`config.mk`:
```
export PLATFORM = ihp-sg13g2
export DESIGN_NAME = mem_port_arbiter_flat
export DESIGN_NICKNAME = d
export VERILOG_FILES = /design/src/rtl/mem_port_arbiter_pkg.sv /design/src/rtl/mem_port_arbiter_if.sv /design/src/rtl/mem_port_arbiter_rr_picker.sv /design/src/rtl/mem_port_arbiter.sv /design/src/flat_wrapper.sv
export SDC_FILE = /design/constraint.sdc
export NUM_CORES = 1
export LEC_CHECK = 0
export BUFFER_PORTS_ARGS = -buffer_cell sg13g2_buf_4
export CAP_MARGIN = 15
export CORE_MARGIN = 22
export CORE_UTILIZATION = 46
export DETAILED_ROUTE_END_ITERATION = 10
export PLACE_DENSITY = 0.79
export SLEW_MARGIN = 20
export SYNTH_ARGS = -nofsm -noshare
export SYNTH_HDL_FRONTEND = slang
export SYNTH_SLANG_ARGS = --single-unit
```
`constraint.sdc`:
```
create_clock -name clk -period 6.5 [get_ports clk]
set_input_delay 1.3 -clock clk [delete_from_list [all_inputs] [get_ports clk]]
set_output_delay 1.3 -clock clk [all_outputs]
set_load 0.05 [all_outputs]
```
`src/rtl/mem_port_arbiter_pkg.sv`:
```
// mem_arb_pkg: shared state encoding, direction constants and sizing helper
// for the N-port memory arbiter.
package mem_arb_pkg;

    typedef enum logic [1:0] {
        IDLE = 2'd0,
        BUSY = 2'd1,
        DONE = 2'd2
    } arb_state_e;

    localparam logic RW_READ  = 1'b0;
    localparam logic RW_WRITE = 1'b1;

    // Bits needed to hold a port index; never less than one.
    function automatic int idx_w(input int n);
        int w;
        for (w = 1; (1 << w) < n; w++) begin
        end
        return w;
    endfunction

endpackage

```
`src/rtl/mem_port_arbiter_if.sv`:
```
// mem_port_arbiter_if: requestor and memory-side bundle of the arbiter.
// slave = arbiter view, master = environment (caches + memory) view.
interface mem_port_arbiter_if #(
    parameter int NUM_PORTS = 3,
    parameter int ADDR_W    = 32,
    parameter int DATA_W    = 128
);

    logic [NUM_PORTS-1:0]        req;
    logic [NUM_PORTS-1:0]        req_rw;
    logic [NUM_PORTS*ADDR_W-1:0] req_addr;
    logic [NUM_PORTS*DATA_W-1:0] req_wdata;
    logic [NUM_PORTS-1:0]        ack;
    logic [DATA_W-1:0]           rdata;
    logic [NUM_PORTS-1:0]        err;

    logic                        mem_enable;
    logic                        mem_rw;
    logic                        mem_ack;
    logic [ADDR_W-1:0]           mem_addr;
    logic [DATA_W-1:0]           mem_data_in;
    logic [DATA_W-1:0]           mem_data_out;

    modport slave (
        input  req, req_rw, req_addr, req_wdata,
        input  mem_ack, mem_data_out,
        output ack, rdata, err,
        output mem_enable, mem_rw, mem_addr, mem_data_in
    );

    modport master (
        output req, req_rw, req_addr, req_wdata,
        output mem_ack, mem_data_out,
        input  ack, rdata, err,
        input  mem_enable, mem_rw, mem_addr, mem_data_in
    );

endinterface

```
`src/rtl/mem_port_arbiter_rr_picker.sv`:
```
// rr_picker: combinational round-robin winner select. Scans from
// last_grant+1 upward with wrap-around; lowest distance wins.
module rr_picker
    import mem_arb_pkg::*;
#(
    parameter int NUM_PORTS = 3,
    parameter int IDX_W     = idx_w(NUM_PORTS)
) (
    input  logic [NUM_PORTS-1:0] i_req,
    input  logic [IDX_W-1:0]     i_last_grant,
    output logic                 o_valid,
    output logic [IDX_W-1:0]     o_grant
);

    // Walk farthest-to-nearest so the nearest set bit is written last.
    always_comb begin
        int w_idx;
        o_valid = 1'b0;
        o_grant = '0;
        w_idx   = 0;
        for (int k = NUM_PORTS; k >= 1; k--) begin
            w_idx = (int'(i_last_grant) + k) % NUM_PORTS;
            if (i_req[w_idx]) begin
                o_valid = 1'b1;
                o_grant = IDX_W'(w_idx);
            end
        end
    end

endmodule

```
`src/rtl/mem_port_arbiter.sv`:
```
// mem_port_arbiter: round-robin N-port arbiter onto one memory port with
// registered memory-side outputs. Optional timeout: `define ARB_TIMEOUT_EN.
module mem_port_arbiter
    import mem_arb_pkg::*;
#(
    parameter int NUM_PORTS = 3,
    parameter int ADDR_W    = 32,
    parameter int DATA_W    = 128,
    parameter int TIMEOUT   = 255
) (
    input  logic              clk,
    input  logic              reset,
    mem_port_arbiter_if.slave bus
);

    localparam int IDX_W = idx_w(NUM_PORTS);

    // The scan needs at least two ports and the abort needs a nonzero limit.
    if (NUM_PORTS < 2 || TIMEOUT < 1) begin : g_bad_params
        $error("mem_port_arbiter: need NUM_PORTS >= 2 and TIMEOUT >= 1");
    end

    arb_state_e             r_state;
    arb_state_e             w_next;

    logic                   w_valid;
    logic [IDX_W-1:0]       w_grant;
    logic                   w_start;
    logic                   w_complete;
    logic                   w_abort;

    logic [IDX_W-1:0]       r_last_grant;
    logic                   r_mem_enable;
    logic                   r_mem_rw;
    logic [ADDR_W-1:0]      r_mem_addr;
    logic [DATA_W-1:0]      r_mem_data_in;
    logic [NUM_PORTS-1:0]   r_ack;
    logic [DATA_W-1:0]      r_rdata;

    rr_picker #(
        .NUM_PORTS (NUM_PORTS),
        .IDX_W     (IDX_W)
    ) u_picker (
        .i_req        (bus.req),
        .i_last_grant (r_last_grant),
        .o_valid      (w_valid),
        .o_grant      (w_grant)
    );

    // State register.
    always_ff @(posedge clk or posedge reset) begin
        if (reset) r_state <= IDLE;
        else       r_state <= w_next;
    end

    // Next state and per-edge strobes; mem_ack outside BUSY is ignored.
    always_comb begin
        w_next     = r_state;
        w_start    = 1'b0;
        w_complete = 1'b0;
        unique case (r_state)
            IDLE: begin
                if (w_valid) begin
                    w_next  = BUSY;
                    w_start = 1'b1;
                end
            end
            BUSY: begin
                if (bus.mem_ack) begin
                    w_next     = DONE;
                    w_complete = 1'b1;
                end else if (w_abort) begin
                    w_next = DONE;
                end
            end
            DONE:    w_next = IDLE;
            default: w_next = IDLE;
        endcase
    end

    // Latch the winner's request; close it out on ack (reads return data).
    always_ff @(posedge clk or posedge reset) begin
        if (reset) begin
            r_last_grant  <= IDX_W'(NUM_PORTS - 1);
            r_mem_enable  <= 1'b0;
            r_mem_rw      <= RW_READ;
            r_mem_addr    <= '0;
            r_mem_data_in <= '0;
            r_ack         <= '0;
            r_rdata       <= '0;
        end else begin
            r_ack <= '0;
            if (w_start) begin
                r_mem_enable  <= 1'b1;
                r_mem_rw      <= bus.req_rw[w_grant];
                r_mem_addr    <= bus.req_addr[int'(w_grant)*ADDR_W +: ADDR_W];
                r_mem_data_in <= bus.req_wdata[int'(w_grant)*DATA_W +: DATA_W];
                r_last_grant  <= w_grant;
            end
            if (w_complete) begin
                r_mem_enable        <= 1'b0;
                r_ack[r_last_grant] <= 1'b1;
                if (r_mem_rw == RW_READ) r_rdata <= bus.mem_data_out;
            end
            if (w_abort) begin
                r_mem_enable <= 1'b0;
            end
        end
    end

`ifdef ARB_TIMEOUT_EN
    localparam int CNT_W = $clog2(TIMEOUT + 1);

    logic [CNT_W-1:0]     r_cnt;
    logic [NUM_PORTS-1:0] r_err;

    // Abort on the edge the counter would reach TIMEOUT; ack has priority.
    assign w_abort = (r_state == BUSY) && !bus.mem_ack &&
                     (r_cnt == CNT_W'(TIMEOUT - 1));

    // Count BUSY cycles spent waiting for mem_ack.
    always_ff @(posedge clk or posedge reset) begin
        if (reset)                                 r_cnt <= '0;
        else if (w_start)                          r_cnt <= '0;
        else if (r_state == BUSY && !bus.mem_ack)  r_cnt <= r_cnt + 1'b1;
    end

    // One-cycle error pulse to the port whose transaction was aborted.
    always_ff @(posedge clk or posedge reset) begin
        if (reset) begin
            r_err <= '0;
        end else begin
            r_err <= '0;
            if (w_abort) r_err[r_last_grant] <= 1'b1;
        end
    end

    assign bus.err = r_err;
`else
    assign w_abort = 1'b0;
    assign bus.err = '0;
`endif

    assign bus.ack         = r_ack;
    assign bus.rdata       = r_rdata;
    assign bus.mem_enable  = r_mem_enable;
    assign bus.mem_rw      = r_mem_rw;
    assign bus.mem_addr    = r_mem_addr;
    assign bus.mem_data_in = r_mem_data_in;

endmodule

```
`src/flat_wrapper.sv`:
```
// flat-port wrapper written by rule: the top's interface ports become plain ports
module mem_port_arbiter_flat import mem_arb_pkg::*;
#(
    parameter int NUM_PORTS = 3,
    parameter int ADDR_W    = 32,
    parameter int DATA_W    = 128,
    parameter int TIMEOUT   = 255
)
  (clk, reset, bus_req, bus_req_rw, bus_req_addr, bus_req_wdata, bus_mem_ack, bus_mem_data_out, bus_ack, bus_rdata, bus_err, bus_mem_enable, bus_mem_rw, bus_mem_addr, bus_mem_data_in);
  mem_port_arbiter_if #(.NUM_PORTS(NUM_PORTS), .ADDR_W(ADDR_W), .DATA_W(DATA_W)) bus_i ();
  input  logic clk;
  input  logic reset;
  input wire logic [$bits(bus_i.req)-1:0] bus_req;
  input wire logic [$bits(bus_i.req_rw)-1:0] bus_req_rw;
  input wire logic [$bits(bus_i.req_addr)-1:0] bus_req_addr;
  input wire logic [$bits(bus_i.req_wdata)-1:0] bus_req_wdata;
  input wire logic [$bits(bus_i.mem_ack)-1:0] bus_mem_ack;
  input wire logic [$bits(bus_i.mem_data_out)-1:0] bus_mem_data_out;
  output wire logic [$bits(bus_i.ack)-1:0] bus_ack;
  output wire logic [$bits(bus_i.rdata)-1:0] bus_rdata;
  output wire logic [$bits(bus_i.err)-1:0] bus_err;
  output wire logic [$bits(bus_i.mem_enable)-1:0] bus_mem_enable;
  output wire logic [$bits(bus_i.mem_rw)-1:0] bus_mem_rw;
  output wire logic [$bits(bus_i.mem_addr)-1:0] bus_mem_addr;
  output wire logic [$bits(bus_i.mem_data_in)-1:0] bus_mem_data_in;
  assign bus_i.req = bus_req;
  assign bus_i.req_rw = bus_req_rw;
  assign bus_i.req_addr = bus_req_addr;
  assign bus_i.req_wdata = bus_req_wdata;
  assign bus_i.mem_ack = bus_mem_ack;
  assign bus_i.mem_data_out = bus_mem_data_out;
  assign bus_ack = bus_i.ack;
  assign bus_rdata = bus_i.rdata;
  assign bus_err = bus_i.err;
  assign bus_mem_enable = bus_i.mem_enable;
  assign bus_mem_rw = bus_i.mem_rw;
  assign bus_mem_addr = bus_i.mem_addr;
  assign bus_mem_data_in = bus_i.mem_data_in;
  mem_port_arbiter #(.NUM_PORTS(NUM_PORTS), .ADDR_W(ADDR_W), .DATA_W(DATA_W), .TIMEOUT(TIMEOUT)) u_core (.clk(clk), .reset(reset), .bus(bus_i));
endmodule
```
`ihp-sg13g2_excerpts/config.mk`:
```
# From ihp-sg13g2/config.mk (excerpt)
# The design's config.mk overrides what is set with ?=.
export DONT_USE_CELLS += \
sg13g2_lgcp_1 \
sg13g2_sighold \
sg13g2_slgcp_1 \
sg13g2_dfrbp_2
export IO_PLACER_V ?= Metal2
export IO_PLACER_H ?= Metal3
export CORE_MARGIN ?= 17.5
export PLACE_DENSITY ?= 0.65
export MIN_ROUTING_LAYER    ?= Metal2
export MAX_ROUTING_LAYER    ?= Metal5
```
`ihp-sg13g2_excerpts/tech.lef`:
```
# From ihp-sg13g2/lef/sg13g2_tech.lef (excerpt)
LAYER Metal1
  TYPE ROUTING ;
  DIRECTION HORIZONTAL ;
  PITCH 0.42 ;
  WIDTH 0.16 ;
END Metal1
LAYER Metal2
  TYPE ROUTING ;
  DIRECTION VERTICAL ;
  PITCH 0.48 ;
  WIDTH 0.20 ;
END Metal2
LAYER Metal3
  TYPE ROUTING ;
  DIRECTION HORIZONTAL ;
  PITCH 0.42 ;
  WIDTH 0.20 ;
END Metal3
LAYER Metal4
  TYPE ROUTING ;
  DIRECTION VERTICAL ;
  PITCH 0.48 ;
  WIDTH 0.20 ;
END Metal4
LAYER Metal5
  TYPE ROUTING ;
  DIRECTION HORIZONTAL ;
  PITCH 0.42 ;
  WIDTH 0.20 ;
END Metal5
# From ihp-sg13g2/lef/sg13g2_stdcell.lef (excerpt)
SITE CoreSite
  CLASS CORE ;
  SIZE 0.48 BY 3.78 ;
END CoreSite
```
`ihp-sg13g2_excerpts/setRC.tcl`:
```
# From ihp-sg13g2/setRC.tcl (excerpt)
# Resistance in kohm and capacitance in pF, per um of wire. Final timing uses extracted values instead.
set_layer_rc -layer Metal2 -resistance 2.53519E-03 -capacitance 1.69121E-04
set_layer_rc -layer Metal3 -resistance 1.54329E-03 -capacitance 1.82832E-04
set_layer_rc -layer Metal4 -resistance 6.31424E-04 -capacitance 1.66454E-04
set_layer_rc -layer Metal5 -resistance 6.84051E-04 -capacitance 8.57431E-05
set_wire_rc -signal -resistance 2.07259E-03 -capacitance 1.73072E-04
set_wire_rc -clock -resistance 2.48603E-03 -capacitance 1.44812E-04
```
`ihp-sg13g2_excerpts/cells.lib`:
```
/* Parts of the Liberty data used for synthesis and timing (excerpt, values as in the source).
   Cells: for some kinds of gate, the type with the most total area after synthesis (run 1). Some
   cells of the worst setup path after layout (run 1) are included. Delay tables are given for some
   arcs of that path, cut to the rows and columns near its slews and loads. Of an arc's conditions,
   only those that set its delay on the path are kept. Further tables are examples, with their first
   few index points only. Everything else is left out. */
/* ihp-sg13g2/lib/sg13g2_stdcell_typ_1p20V_25C.lib */
library (sg13g2_stdcell_typ_1p20V_25C) {
  delay_model : table_lookup;
  capacitive_load_unit (1,pf);
  leakage_power_unit : "1pW";
  time_unit : "1ns";
  voltage_unit : "1V";
  nom_temperature : 25;
  nom_voltage : 1.2;
  operating_conditions (sg13g2_stdcell_typ_1p20V_25C) {
    process : 1;
    temperature : 25;
    voltage : 1.2;
  }
  power_lut_template (POWER_7x7ds1) {
    variable_1 : input_transition_time;
    variable_2 : total_output_net_capacitance;
  }
  lu_table_template (TIMING_DELAY_7x7ds1) {
    variable_1 : input_net_transition;
    variable_2 : total_output_net_capacitance;
  }
  power_lut_template (passive_POWER_7x1ds1) {
    variable_1 : input_transition_time;
  }
  cell (sg13g2_a21o_1) {
    area : 12.7008;
    cell_leakage_power : 158.296;
    pin (X) {
      direction : "output";
      function : "((A1*A2)+B1)";
      internal_power () {
        related_pin : "B1";
        rise_power (POWER_7x7ds1) {
          index_1 ("0.0186, 0.0966, 0.174");
          index_2 ("0.001, 0.0234");
          values ( \
            "0.0061412, 0.0065501", \
            "0.00579136, 0.00613839", \
            "0.00579832, 0.00602943" \
          );
        }
      }
    }
    pin (A1) {
      direction : "input";
      capacitance : 0.00271758;
      rise_capacitance : 0.00270998;
      fall_capacitance : 0.00272519;
    }
    pin (A2) {
      direction : "input";
      capacitance : 0.00280734;
      rise_capacitance : 0.00285139;
      fall_capacitance : 0.00276328;
    }
    pin (B1) {
      direction : "input";
      capacitance : 0.00263163;
      rise_capacitance : 0.00269596;
      fall_capacitance : 0.00256731;
    }
  }
  cell (sg13g2_buf_4) {
    area : 14.5152;
    pin (X) {
      direction : "output";
      function : "A";
      timing () {
        related_pin : "A";
        timing_sense : positive_unate;
        timing_type : combinational;
        cell_rise (TIMING_DELAY_7x7ds1) {
          index_1 ("0.0186, 0.0966, 0.174");
          index_2 ("0.001, 0.0936");
          values ( \
            "0.0708627, 0.146472", \
            "0.112562, 0.189354", \
            "0.142069, 0.221334" \
          );
        }
      }
    }
    pin (A) {
      direction : "input";
      capacitance : 0.00370215;
      rise_capacitance : 0.0038592;
      fall_capacitance : 0.00354511;
    }
  }
  cell (sg13g2_dfrbpq_1) {
    area : 48.9888;
    cell_leakage_power : 510.516;
    pin (Q) {
      direction : "output";
      function : "IQ";
    }
    pin (CLK) {
      direction : "input";
      capacitance : 0.00276968;
      rise_capacitance : 0.00296935;
      fall_capacitance : 0.00253673;
      internal_power () {
        rise_power (passive_POWER_7x1ds1) {
          index_1 ("0.0186, 0.0966, 0.174");
          values ( \
            "0.0110468, 0.0106605, 0.0106869" \
          );
        }
      }
    }
    pin (D) {
      direction : "input";
      capacitance : 0.00141962;
      rise_capacitance : 0.00140953;
      fall_capacitance : 0.00142972;
    }
    pin (RESET_B) {
      direction : "input";
      capacitance : 0.00508666;
      rise_capacitance : 0.00509659;
      fall_capacitance : 0.00507838;
    }
    ff (IQ,IQN) {
      clear : "RESET_B'";
      clocked_on : "CLK";
      next_state : "D";
    }
  }
  cell (sg13g2_mux2_1) {
    area : 18.144;
    cell_leakage_power : 246.339;
    pin (X) {
      direction : "output";
      function : "(!S*A0)+(S*A1)";
      timing () {
        related_pin : "S";
        timing_sense : negative_unate;
        timing_type : combinational;
        when : "(A0 * !A1)";
        cell_fall (TIMING_DELAY_7x7ds1) {
          index_1 ("0.0966, 0.174, 0.3294");
          index_2 ("0.001, 0.0234");
          values ( \
            "0.171992, 0.237997", \
            "0.193266, 0.259153", \
            "0.223782, 0.289763" \
          );
        }
      }
    }
    pin (A0) {
      direction : "input";
      capacitance : 0.00278055;
      rise_capacitance : 0.00282301;
      fall_capacitance : 0.00273808;
    }
    pin (A1) {
      direction : "input";
      capacitance : 0.00288461;
      rise_capacitance : 0.0029269;
      fall_capacitance : 0.00284232;
    }
    pin (S) {
      direction : "input";
      capacitance : 0.00505031;
      rise_capacitance : 0.00509659;
      fall_capacitance : 0.00500403;
    }
  }
  cell (sg13g2_nand3b_1) {
    area : 12.7008;
    cell_leakage_power : 134.524;
    pin (Y) {
      direction : "output";
      function : "!(!A_N*B*C)";
      timing () {
        related_pin : "B";
        timing_sense : negative_unate;
        timing_type : combinational;
        cell_fall (TIMING_DELAY_7x7ds1) {
          index_1 ("0.0186, 0.0966");
          index_2 ("0.001, 0.0234, 0.039");
          values ( \
            "0.0562315, 0.19242, 0.285745", \
            "0.0810279, 0.225939, 0.319727" \
          );
        }
      }
    }
    pin (A_N) {
      direction : "input";
      capacitance : 0.00222256;
      rise_capacitance : 0.00225252;
      fall_capacitance : 0.00219259;
    }
    pin (B) {
      direction : "input";
      capacitance : 0.00297309;
      rise_capacitance : 0.00307879;
      fall_capacitance : 0.00286738;
    }
    pin (C) {
      direction : "input";
      capacitance : 0.00298984;
      rise_capacitance : 0.00311115;
      fall_capacitance : 0.00286853;
    }
  }
  cell (sg13g2_nor2_1) {
    area : 7.2576;
    pin (Y) {
      direction : "output";
      function : "!(A+B)";
      timing () {
        related_pin : "B";
        timing_sense : negative_unate;
        timing_type : combinational;
        cell_rise (TIMING_DELAY_7x7ds1) {
          index_1 ("0.174, 0.3294, 0.6408, 1.263");
          index_2 ("0.0234, 0.039, 0.0648, 0.108");
          values ( \
            "0.236449, 0.327929, 0.476635, 0.725244", \
            "0.294866, 0.395804, 0.54924, 0.798443", \
            "0.382659, 0.507416, 0.682432, 0.944948", \
            "0.503209, 0.664244, 0.885028, 1.19355" \
          );
        }
      }
    }
    pin (A) {
      direction : "input";
      capacitance : 0.00304068;
      rise_capacitance : 0.00301218;
      fall_capacitance : 0.00306918;
    }
    pin (B) {
      direction : "input";
      capacitance : 0.00291906;
      rise_capacitance : 0.00299277;
      fall_capacitance : 0.00284534;
    }
  }
  cell (sg13g2_o21ai_1) {
    area : 9.072;
    cell_leakage_power : 126.64;
    pin (Y) {
      direction : "output";
      function : "!((A1+A2)*B1)";
    }
    pin (A1) {
      direction : "input";
      capacitance : 0.00337155;
      rise_capacitance : 0.00346418;
      fall_capacitance : 0.00327892;
    }
    pin (A2) {
      direction : "input";
      capacitance : 0.0033406;
      rise_capacitance : 0.00352754;
      fall_capacitance : 0.00315366;
    }
    pin (B1) {
      direction : "input";
      capacitance : 0.00320963;
      rise_capacitance : 0.00329962;
      fall_capacitance : 0.00311964;
    }
  }
}
```
# --- After elaboration in Yosys (flattened, before gate mapping) ---
# Cells that the tools add are included.
# Widths: inputs -> output; s select.
classes:
  muxes: 29
  n_eq_ne: 3
  n_reduce_logical: 5
  div_mod_pow: 3
  bitwise: 1
  add_sub_neg: 3
  order_cmp: 6
  shifts: 2
op_table:
  columns: ["op", "count"]
  rows:
  - ["$shiftx 384x10->128", 1]
  - ["$lt 32x4->1 const B", 3]
  - ["$mod 32x3->32 const B", 3]
  - ["$shiftx 96x8->32", 1]
  - ["$mux 1", 17]
  - ["$mux 2", 5]
  - ["$bmux 1 s2", 4]
  - ["$add 2x2->3 const B", 2]
  - ["$lt 2x3->1 const B", 2]
  - ["$ne 2x2->1 const B", 2]
  - ["$pmux 2 s2", 1]
  - ["$reduce_and 2->1", 2]
  - ["$add 2x1->3 const B", 1]
  - ["$mux 3", 1]
  - ["$demux 1 s2", 1]
  - ["$eq 2x1->1 const B", 1]
  - ["$ge 2x1->1 const B", 1]
  - ["$logic_not 2->1", 1]
  - ["$reduce_bool 2->1", 1]
  - ["$logic_and 1x1->1", 1]
  - ["$not 1->1", 1]
word_totals:
  word_cells: 60
  output_inout_bits: 296
  inputBits: 617
  ff_bits: 297

# --- Depth between registers and ports, before layout ---
# Gate-level depths: netlist (run 1).
logic_depth:
  ltp_word: 12
  mapped_depth: 9
  ltp_nobuf: 4

# --- Cells and area by module ---
# From an unflattened synthesis (run 1), not the netlist that was laid out.
hier_totals:
  cells_unflattened: 1226
  area_unflattened_um2: 26407.9
by_module_without_submodules:
  columns: ["mod", "cells_per_inst", "area_each_um2", "instances", "seq_area_each_um2"]
  rows:
  - ["mem_port_arbiter", 1217, 26322.7, 1, 14549.7]
  - ["rr_picker", 9, 85.3, 1, 0.0]

# --- Worst setup path after synthesis (run 1) ---
# No wires, ideal clock.
synth_path:
  kind: "input port to flip-flop"
  start: "in bus_req[1]"
  end: "reg u_core.r_mem_addr[31], in the netlist u_core.bus.mem_addr[31]"
  required_ns: 6.378
  path_slack_ns: 4.363
  cell_stages: 8
  setup_time_ns: 0.122
  arrival_time_ns: 2.015
  path_buffers: 5
  cell_sequence: "buf_4 or3_1 buf_8 and2_1 buf_4 buf_8 buf_4 a21oi_2"
synth_between:
  elab_chain_len: 8
  elab_cells_between_ends: 18
  classes_between: "shift (1); mux (17)"
synth_rtl:
  columns: ["element", "line_no", "text"]
  rows:
  - ["start, declared", "flat_wrapper.sv:13", "input wire logic [$bits(bus_i.req)-1:0] bus_req;"]
  - ["parallel branches: the longest is 8 deep, another holds $shiftx 96x8->32", null, null]
  - ["end signal, assigned", "mem_port_arbiter.sv:96", "r_mem_addr <= bus.req_addr[int'(w_grant)*ADDR_W +: ADDR_W];"]
  - ["end, declared", "mem_port_arbiter.sv:35", "logic [ADDR_W-1:0] r_mem_addr;"]
# Several ways; the timed one is not identified. The select of a mux whose other input is x is not followed.
# A chain may end at the register's enable or synchronous reset.

# --- Final worst setup path (run 1) ---
layout_path:
  start: "in bus_mem_ack"
  end: "reg u_core.r_rdata[57], in the netlist u_core.bus.rdata[57]"
layout_between:
  elab_chain_len: 3
layout_rtl:
  columns: ["element", "line_no", "text"]
  rows:
  - ["start, declared", "flat_wrapper.sv:17", "input wire logic [$bits(bus_i.mem_ack)-1:0] bus_mem_ack;"]
  - ["$mux 1", "mem_port_arbiter.sv:69", "if (bus.mem_ack) begin"]
  - ["$mux 1", "mem_port_arbiter.sv:61", "unique case (r_state)"]
  - ["$reduce_and 2->1 (no line)", null, null]
  - ["end signal, assigned", "mem_port_arbiter.sv:103", "if (r_mem_rw == RW_READ) r_rdata <= bus.mem_data_out;"]
  - ["end, declared", "mem_port_arbiter.sv:38", "logic [DATA_W-1:0] r_rdata;"]
# No other way between the ends.

# --- Cells and area after synthesis (run 1), for the excerpt's cell types ---
synth_cells_by_type:
  columns: ["cell_type", "count", "area_um2"]
  rows:
  - ["dfrbpq_1", 297, 14549.7]
  - ["a21o_1", 323, 4102.4]
  - ["mux2_1", 129, 2340.6]
  - ["nand3b_1", 162, 2057.5]
  - ["o21ai_1", 164, 1487.8]
  - ["buf_4", 74, 1074.1]
  - ["nor2_1", 5, 36.3]
  - ["types not in the excerpt (19)", 871, 10797.4]
  - ["all cells", 2025, 36445.8]

# --- Worst setup path after layout (run 1), arc by arc ---
# Loads are pin plus wire capacitance. Wire resistance can move a delay away from a plain table lookup.
layout_path_start:
  kind: "input port to flip-flop"
  input_arrival_ns: 1.3000
layout_path_arcs:
  columns: ["cell_type", "arc", "edges", "input_wire_delay_ns", "in_slew_ns", "load_cap_pF", "arc_delay_ns"]
  rows:
  - ["buf_4", "A->X", "rise->rise", 0.0004, 0.0009, 0.0081, 0.0671]
  - ["nand3b_1", "B->Y", "rise->fall", 0.0001, 0.0249, 0.0384, 0.2847]
  - ["nor2_1", "B->Y", "fall->rise", 0.0002, 0.3321, 0.0525, 0.4754]
  - ["buf_1", "A->X", "rise->rise", 0.0023, 0.4613, 0.0406, 0.2697]
  - ["buf_1", "A->X", "rise->rise", 0.0006, 0.1720, 0.0349, 0.2020]
  - ["buf_1", "A->X", "rise->rise", 0.0005, 0.1480, 0.0420, 0.2150]
  - ["buf_1", "A->X", "rise->rise", 0.0006, 0.1762, 0.0652, 0.2866]
  - ["mux2_1", "S->X", "rise->fall", 0.0014, 0.2693, 0.0092, 0.2360]
layout_path_end:
  arrival_time_ns: 3.3429
  required_ns: 6.6485
  path_slack_ns: 3.3056

==> results.yml, run 1 <==
outcome:
  status: "finished clean"
routing:
  drt-initial-drc-count: 1917
  wl_per_cell_um: 42.8
  ant_nets: 0
  first_pass_iters: 5
  dr_wl_metal3_mm: 63.4
  num_vias: 21400
  via_per_inst: 6.80
  routed-wl-metal4_mm: 7.75
  drt-metal2-wl_mm: 63.2
  routed_wirelength_mm: 134
  drcViolationCount: 0
clocking:
  cts_tree: "built"
  root_buffer: "buf_16"
  clk_latency_ns: 0.28
  clockBufferDepth: 3
  cts_made_buffers: 47
  cts_resized: 0
  htreeDepth: 3
  path_clk_slew_ns: 0.03
  cts-hold-fix-buffers: 0
  cts_setup_buffers: 0
  clock_sinks: 297
global_routing:
  grt_antenna_before_repair: 0
  grt_pass1_vias: 21400
  grt_pass1_wl_mm: 188
  overflow: 0
  grt_max_degree: 9
  groute.usage.overall_pct: 16.1
timing:
  timing.final.crit_share_pct: 49.1
  clock.fmax_ghz: 0.313
  fin_ws_ns: 3.31
  hold_violations: 0
  rsz0062_at_grt: "no"
  drv_slew: 0
  worstMarginPinSlew_ns: 0.461
  maxSlewHeadroom_pct: 81.6
  timing.hold.ws_ns: 0.266
  drv_fanout: 0
  fin_tns_setup_ns: 0
  fin_crit_ns: 3.19
  skew_ns: 0.0109
  setup_viol: 0
hold_path:
  whs_endpoint: "u_core.r_state[0]"
  min_from: "u_core.r_state[1]"
  hold_depth: 1
  hold_path_class: "register to register"
worst_setup_path:
  arrival_ns: 3.34
  critPathSlowestCell: "nor2_1"
  critPathKind: "primary input to register"
  crit_path_start_kind: "primary input"
  reg2reg_slack_ns: 3.93
  max_stage_delay_ns: 0.48
  cpMostUsedCell: "buf_1"
  rr_endpoint: "u_core.bus.mem_data_in[57]"
  cp.required_ns: 6.65
  crit_buf_inv: 5
  r2r_start: "u_core.r_state[0]"
  cp-startpoint: "bus_mem_ack"
  critPathTopFamily: "buffers and inverters"
  end_kind: "register"
  ff2ff_path_depth: 13
  cp_max_fo: 8
  cp_cell_sequence: "buf_4 > nand3b_1 > nor2_1 > buf_1 > buf_1 > buf_1 > buf_1 > mux2_1"
placed_design:
  dp.cells: 3091
  port_buffers: 909
  gp_congestion: 0.687
  placed_cell_area_um2: 48700
  place_ws_ns: 2.93
  dp_hpwl_mm: 114
flow_run:
  cap_violations: 0
pwr:
  power_frac_clock_pct: 16.1
  power_density_nw_per_um2: 210
  p_switching_mw: 4.10
  leakage_nw: 2240
  peakVddDrop_v: 0.00383
  internal-power_mw: 6.59
  p_comb_share_pct: 46.5
  seq_power_share_pct: 37.4
  switching_share_pct: 38.3
finish:
  final_common_cell: "buf_4"
  fin_cells: 3142
  nNetsFinal: 3757
  n_antenna_cell: 0
  area_delta_synth_final_pct: 39.8
  final_cell_mix: "buf_4 (909), buf_1 (433), a21o_1 (323)"
  fin_area_um2: 50900
  drive_gt1_share_pct: 35.4
die:
  start_util_pct: 46.3
  die_h_um: 325
  pin_count: 913
  core-area_um2: 78700
  fp-row-count: 74
  n_tap_cell: 0
  dieArea_um2: 106000
  die_w_um: 325
logic_synthesis:
  synth_top_area_cell: "dfrbpq_1"
  syn_avg_cell_area_um2: 18.0
  ys_warn_count: 1
  ys_seq_area_share_pct: 39.9
  mappedNetlistArea_um2: 36400
  ys_ff_latch: 297
  synth.area.top_cells: "dfrbpq_1 (40%), a21o_1 (11%), a221oi_1 (6.5%), mux2_1 (6.4%), a21oi_2 (6.0%)"
  postSynthCellCount: 2025
  ys_types: 26
  synth_top_area_share_pct: 39.9
[sequential cells by signal, indices dropped and copies added, names as in the netlist]
| register | cells |
|---|---|
| u_core.bus.mem_data_in | 128 |
| u_core.bus.mem_rw | 1 |
| u_core.r_state | 2 |
| u_core.bus.mem_addr | 32 |
| u_core.bus.ack | 3 |
| u_core.bus.mem_enable | 1 |
| u_core.bus.rdata | 128 |
| u_core.r_last_grant | 2 |
[cells in the mapped netlist (all sizes together)]
cell    number
dfrbpq     297
a21o       323
tielo        1
or3          1
nand2        3
a221oi     162
o21ai      164
and2         2
mux2       129
buf        278
a22oi        2
nand3b     162
a21oi      161
or2          1
nand2b     162
nor2b        4
inv          5
nor3       163
nor2         5
[area by class of cell]
cell class / instances / area, um2
inverters: 5 / 30.8
multi-input cells: 1444 / 17700
repair buffers: 1342 / 16300
clock buffers: 50 / 2270
tie cells: 3 / 21.8
fillers: 3653 / 27700
clock inverters: 1 / 5.44
flip-flops and latches: 297 / 14500
[kinds of logic after synthesis]
logic type             count (synthesis)  share of synthesized area (%)
AOI/OAI and AO/OA                    812                           28.1
DFF                                  297                           39.9
muxes                                129                           6.42
and+or+nand+nor                      503                           14.1
other                                  1                         0.0199
buffers and inverters                283                           11.4
[how the worst max path moves through the flow]
stage | to | slack (ns) | cells after the start
6_report | u_core.bus.rdata[57] | 3.31 | 8
5_1_grt | u_core.bus.rdata[13] | 3.00 | 8
4_1_cts | u_core.bus.rdata[13] | 3.21 | 8
3_5_place_dp | u_core.bus.rdata[13] | 2.93 | 8
3_3_place_gp | u_core.bus.rdata[13] | 2.95 | 8
2_1_floorplan | u_core.bus.ack[0] | 2.46 | 1
[power groups by stage]
stage / combinational, mW / clock, mW / sequential (mW)
2_1_floorplan: 1.85 / 0 / 5.29
3_3_place_gp: 4.83 / 0 / 3.96
3_5_place_dp: 4.90 / 0 / 3.99
4_1_cts: 4.94 / 1.71 / 3.99
5_1_grt: 5.21 / 1.78 / 4.05
6_report: 4.98 / 1.72 / 4.00
[metal layers]
metal,up-vias,track usage (%),part of all wire [%]
Metal1,9997,-,-
Metal2,10300,37.4,47
Metal3,1015,26.9,47
Metal4,38,1.07,5.8
Metal5,-,0,0.14
[through the flow]
step,util (%),power (mW)
detailed placement,61.9,8.89
finish,64.7,10.7
CTS,64.7,10.6
floorplan,-,7.14
global route,64.7,11.0
global placement,61.9,8.79
No activity file was read; power rests on OpenSTA's default activity.
==> run 2, diff against run 1 <==
Settings changed: CORE_UTILIZATION 46 to 51, PLACE_DENSITY 0.79 to 0.83.
Clock period 6.5 ns to 2.95 ns, I/O delays scaled along.
==> results.yml, run 2 (same netlist as run 1, synthesis figures left out) <==
clocking:
  path_clk_slew_ns: 0.03
  cts_tree: "built"
  root_buffer: "buf_8"
  clockBufferDepth: 3
  htreeDepth: 3
  cts_setup_buffers: 0
  clk_latency_ns: 0.33
  cts_made_buffers: 47
  clock_sinks: 297
  cts-hold-fix-buffers: 0
  cts_resized: 0
routing:
  routed_wirelength_mm: 139
  first_pass_iters: 5
  via_per_inst: 6.90
  drcViolationCount: 0
  wl_per_cell_um: 43.8
  dr_wl_metal3_mm: 64.4
  routed-wl-metal4_mm: 8.93
  maxUsedRoutingLayer: "Metal5"
  drt-initial-drc-count: 2579
  drt-metal2-wl_mm: 64.8
  num_vias: 21900
  ant_nets: 0
die:
  dieArea_um2: 96900
  die_h_um: 311
  die_w_um: 311
  core-area_um2: 70600
  start_util_pct: 51.6
  n_tap_cell: 0
  fp-row-count: 70
  pin_count: 913
timing:
  drv_slew: 0
  fin_tns_setup_ns: 0
  fin_crit_ns: 2.09
  clock.fmax_ghz: 0.477
  setup_viol: 0
  rsz0062_at_grt: "no"
  timing.final.crit_share_pct: 71.0
  maxSlewHeadroom_pct: 71.6
  hold_violations: 0
  timing.hold.ws_ns: 0.264
  skew_ns: 0.0125
  worstMarginPinSlew_ns: 0.711
  fin_ws_ns: 0.855
  drv_fanout: 0
hold_path:
  hold_path_class: "register to register"
  min_from: "u_core.r_state[1]"
  hold_depth: 1
  whs_endpoint: "u_core.r_state[0]"
finish:
  nNetsFinal: 3790
  fillers: 3018
  utilization_pct: 72.4
  area_delta_synth_final_pct: 40.3
  n_antenna_cell: 0
  drive_gt1_share_pct: 35.9
  final_common_cell: "buf_4"
  final_cell_mix: "buf_4 (911), buf_1 (438), a21o_1 (323)"
worst_setup_path:
  end_kind: "register"
  arrival_ns: 2.30
  r2r_start: "u_core.r_state[0]"
  cp_max_fo: 8
  reg2reg_slack_ns: 0.96
  crit_path_start_kind: "primary input"
  rr_endpoint: "u_core.bus.rdata[117]"
  ff2ff_path_depth: 6
  cp.required_ns: 3.15
  critPathKind: "primary input to register"
global_routing:
  grt_antenna_before_repair: 0
  grt_pass1_wl_mm: 194
  groute.usage.overall_pct: 18.1
  grt_pass1_vias: 21700
  overflow: 0
  grt_max_degree: 9
pwr:
  peakVddDrop_v: 0.0112
  total_power_mw: 23.5
  power_density_nw_per_um2: 460
  leakage_nw: 1720
placed_design:
  gp_congestion: 0.691
  place_ws_ns: 0.527
  port_buffers: 909
  dp_hpwl_mm: 115
flow_run:
  cap_violations: 0
outcome:
  status: "finished clean"
run 2: worst max-delay path by stage:
stage	slack [ns]	start	end	cells past startpoint
CTS	0.88	bus_req[1]	u_core.bus.mem_data_in[0]	10
global placement	0.73	bus_req[1]	u_core.bus.mem_data_in[4]	10
floorplan	0.86	reset	u_core.bus.ack[0]	1
finish	0.86	bus_mem_ack	u_core.bus.rdata[117]	7
detailed placement	0.53	bus_req[1]	u_core.bus.mem_data_in[0]	10
global route	0.78	bus_req[1]	u_core.bus.mem_data_in[0]	10
run 2: power breakdown:
part | internal, mW | switching [mW] | total (mW)
Sequential | 7.99 | 0.876 | 8.86
Combinational | 4.13 | 7.00 | 11.1
Clock | 2.24 | 1.30 | 3.54
Total | 14.4 | 9.18 | 23.5
run 2: metrics by stage:
stage | cells | instance area [um2]
2_1_floorplan | 2027 | 36500
3_3_place_gp | 3123 | 49000
3_5_place_dp | 3124 | 49000
4_1_cts | 3175 | 51100
5_1_grt | 3175 | 51100
6_report | 3175 | 51100
run 2: per-layer routing:
metal / GRT usage, % / vias up
Metal3: 29.8 / 1134
Metal1: - / 10100
Metal5: 0.337 / -
Metal4: 1.35 / 56
Metal2: 42.5 / 10700
run 2: layout make-up:
cell class	instances	area, um2	area share (%)
Multi-Input combinational cell	1444	17700	34.7
Clock inverter	1	5.44	0.0106
Sequential cell	297	14500	28.5
Clock buffer	50	2070	4.05
Inverter	5	34.5	0.0674
Timing Repair Buffer	1375	16700	32.7
Tie cell	3	21.8	0.0426
run 2: critical path, stage by stage:
cell,delay (ns)
buf_4,0.07
nand3b_1,0.15
nor2_1,0.59
buf_8,0.22
buf_1,0.24
buf_2,0.23
mux2_1,0.20
==> run 3, diff against run 2 <==
Settings changed: CORE_UTILIZATION 51 to 46, PLACE_DENSITY 0.83 to 0.79.
Clock period 2.95 ns to 1.9 ns, I/O delays scaled along.
==> results.yml, run 3 (same netlist as run 1, synthesis figures left out) <==
outcome:
  status: "finished clean"
placed_design:
  port_buffers: 909
  dp_hpwl_mm: 116
  gp_congestion: 0.683
  dp.cells: 3153
flow_run:
  cap_violations: 0
die:
  die_h_um: 325
  die_w_um: 325
  dieArea_um2: 106000
  fp-row-count: 74
  pin_count: 913
  start_util_pct: 46.3
  n_tap_cell: 0
  core-area_um2: 78700
pwr:
  internal-power_mw: 22.8
  power_frac_clock_pct: 15.9
  peakVddDrop_v: 0.0128
  p_switching_mw: 14.2
  power_density_nw_per_um2: 712
  total_power_mw: 37.0
  switching_share_pct: 38.3
  p_comb_share_pct: 46.9
  seq_power_share_pct: 37.2
  leakage_nw: 2190
timing:
  maxSlewHeadroom_pct: 81.2
  fin_crit_ns: 1.68
  timing.final.crit_share_pct: 88.2
  hold_violations: 0
  skew_ns: 0.00846
  drv_slew: 0
  drv_fanout: 0
  setup_viol: 0
  rsz0062_at_grt: "no"
  clock.fmax_ghz: 0.597
  worstMarginPinSlew_ns: 0.471
hold_path:
  hold_path_class: "register to register"
finish:
  drive_gt1_share_pct: 37.6
  nNetsFinal: 3819
  final_cell_mix: "buf_4 (921), buf_1 (403), a21o_1 (323)"
  n_antenna_cell: 0
  area_delta_synth_final_pct: 42.6
  fin_cells: 3204
  final_common_cell: "buf_4"
  fillers: 3643
routing:
  drcViolationCount: 0
  num_vias: 21900
  ant_nets: 0
  wl_per_cell_um: 42.9
  via_per_inst: 6.84
  drt-initial-drc-count: 2046
  routed_wirelength_mm: 138
  first_pass_iters: 7
global_routing:
  overflow: 0
  grt_antenna_before_repair: 0
  groute.usage.overall_pct: 16.4
  grt_pass1_vias: 21800
  grt_max_degree: 9
  grt_pass1_wl_mm: 192
worst_setup_path:
  critPathTopFamily: "buffers and inverters"
  arrival_ns: 1.83
  cp_max_fo: 8
  crit_path_start_kind: "register"
  cpMostUsedCell: "buf_1"
  critPathKind: "register to register"
  max_stage_delay_ns: 0.37
  crit_buf_inv: 3
  end_kind: "register"
  cp.required_ns: 2.06
  critPathSlowestCell: "nor2_1"
  cp_cell_sequence: "nor2_1 > buf_4 > buf_1 > buf_1 > nand3b_1 > o21ai_1 > a21oi_2"
clocking:
  cts_tree: "built"
  htreeDepth: 3
  clk_latency_ns: 0.28
  cts_setup_buffers: 0
  clock_sinks: 297
  cts_resized: 0
  cts_made_buffers: 47
  root_buffer: "buf_16"
  cts-hold-fix-buffers: 0
  clockBufferDepth: 3
  path_clk_slew_ns: 0.03
-- run 3: cell types whose count changed in the layout (fill, tap and decap cells not counted) --
cell | before | now
buf_1 | 438 | 403
buf_16 | 41 | 50
buf_2 | 21 | 56
buf_4 | 911 | 921
buf_8 | 14 | 24
-- run 3: final cells by class --
| cell class | instances | area, um2 | area share, % |
|---|---|---|---|
| multi-input combinational | 1444 | 17700 | 34.1 |
| timing repair buffer | 1404 | 17400 | 33.4 |
| sequential | 297 | 14500 | 28.0 |
| clock buffer | 50 | 2270 | 4.36 |
| inverter | 5 | 34.5 | 0.0663 |
| tie | 3 | 21.8 | 0.0419 |
| clock inverter | 1 | 5.44 | 0.0105 |
-- run 3: path summary, 6_finish.rpt --
check / from / end / slack [ns] / cells after the start
setup / recovery: u_core.r_state[0] / u_core.bus.mem_data_in[96] / 0.22 / 7
hold / removal: u_core.r_state[1] / u_core.r_state[0] / 0.26 / 1
max in group asynchronous: reset / u_core.bus.rdata[102] / 0.90 / 5
hold reg to reg: u_core.r_state[1] / u_core.r_state[0] / 0.26 / 1
setup reg to reg: u_core.r_state[0] / u_core.bus.mem_data_in[96] / 0.22 / 7
min in group asynchronous: reset / u_core.bus.mem_data_in[52] / 0.51 / 3
-- run 3: worst reg2reg max path: stages (launching register included) --
cell	delay, ns
dfrbpq_1	0.20
nor2_1	0.37
buf_4	0.26
buf_1	0.17
buf_1	0.18
nand3b_1	0.17
o21ai_1	0.17
a21oi_2	0.05
-- run 3: stage by stage --
stage	TNS, ns	utilization (%)	hold WS [ns]	instance area, um2	setup WS [ns]
global route	0	66.1	0.230	52000	0.105
global placement	-0.0159	63.2	0.248	49700	-0.0159
detailed placement	-0.702	63.2	0.251	49700	-0.0689
CTS	0	66.1	0.226	52000	0.238
floorplan	0	-	0.240	36500	0.0160
finish	0	66.1	0.256	52000	0.225
-- run 3: routing by layer --
layer | global-route usage (%) | wire, um | share of wire, %
Metal2 | 38.8 | 64900 | 47
Metal3 | 26.9 | 63700 | 46
Metal4 | 0.876 | 8490 | 6.2
Metal5 | 0.0834 | 398 | 0.29
-- run 3: power groups by stage --
stage | Combinational (mW) | Clock (mW) | Sequential (mW)
finish | 17.3 | 5.89 | 13.8
detailed placement | 17.1 | 0 | 13.7
global placement | 16.8 | 0 | 13.6
global route | 18.1 | 6.10 | 13.9
CTS | 17.2 | 5.86 | 13.7
floorplan | 6.34 | 0 | 18.0
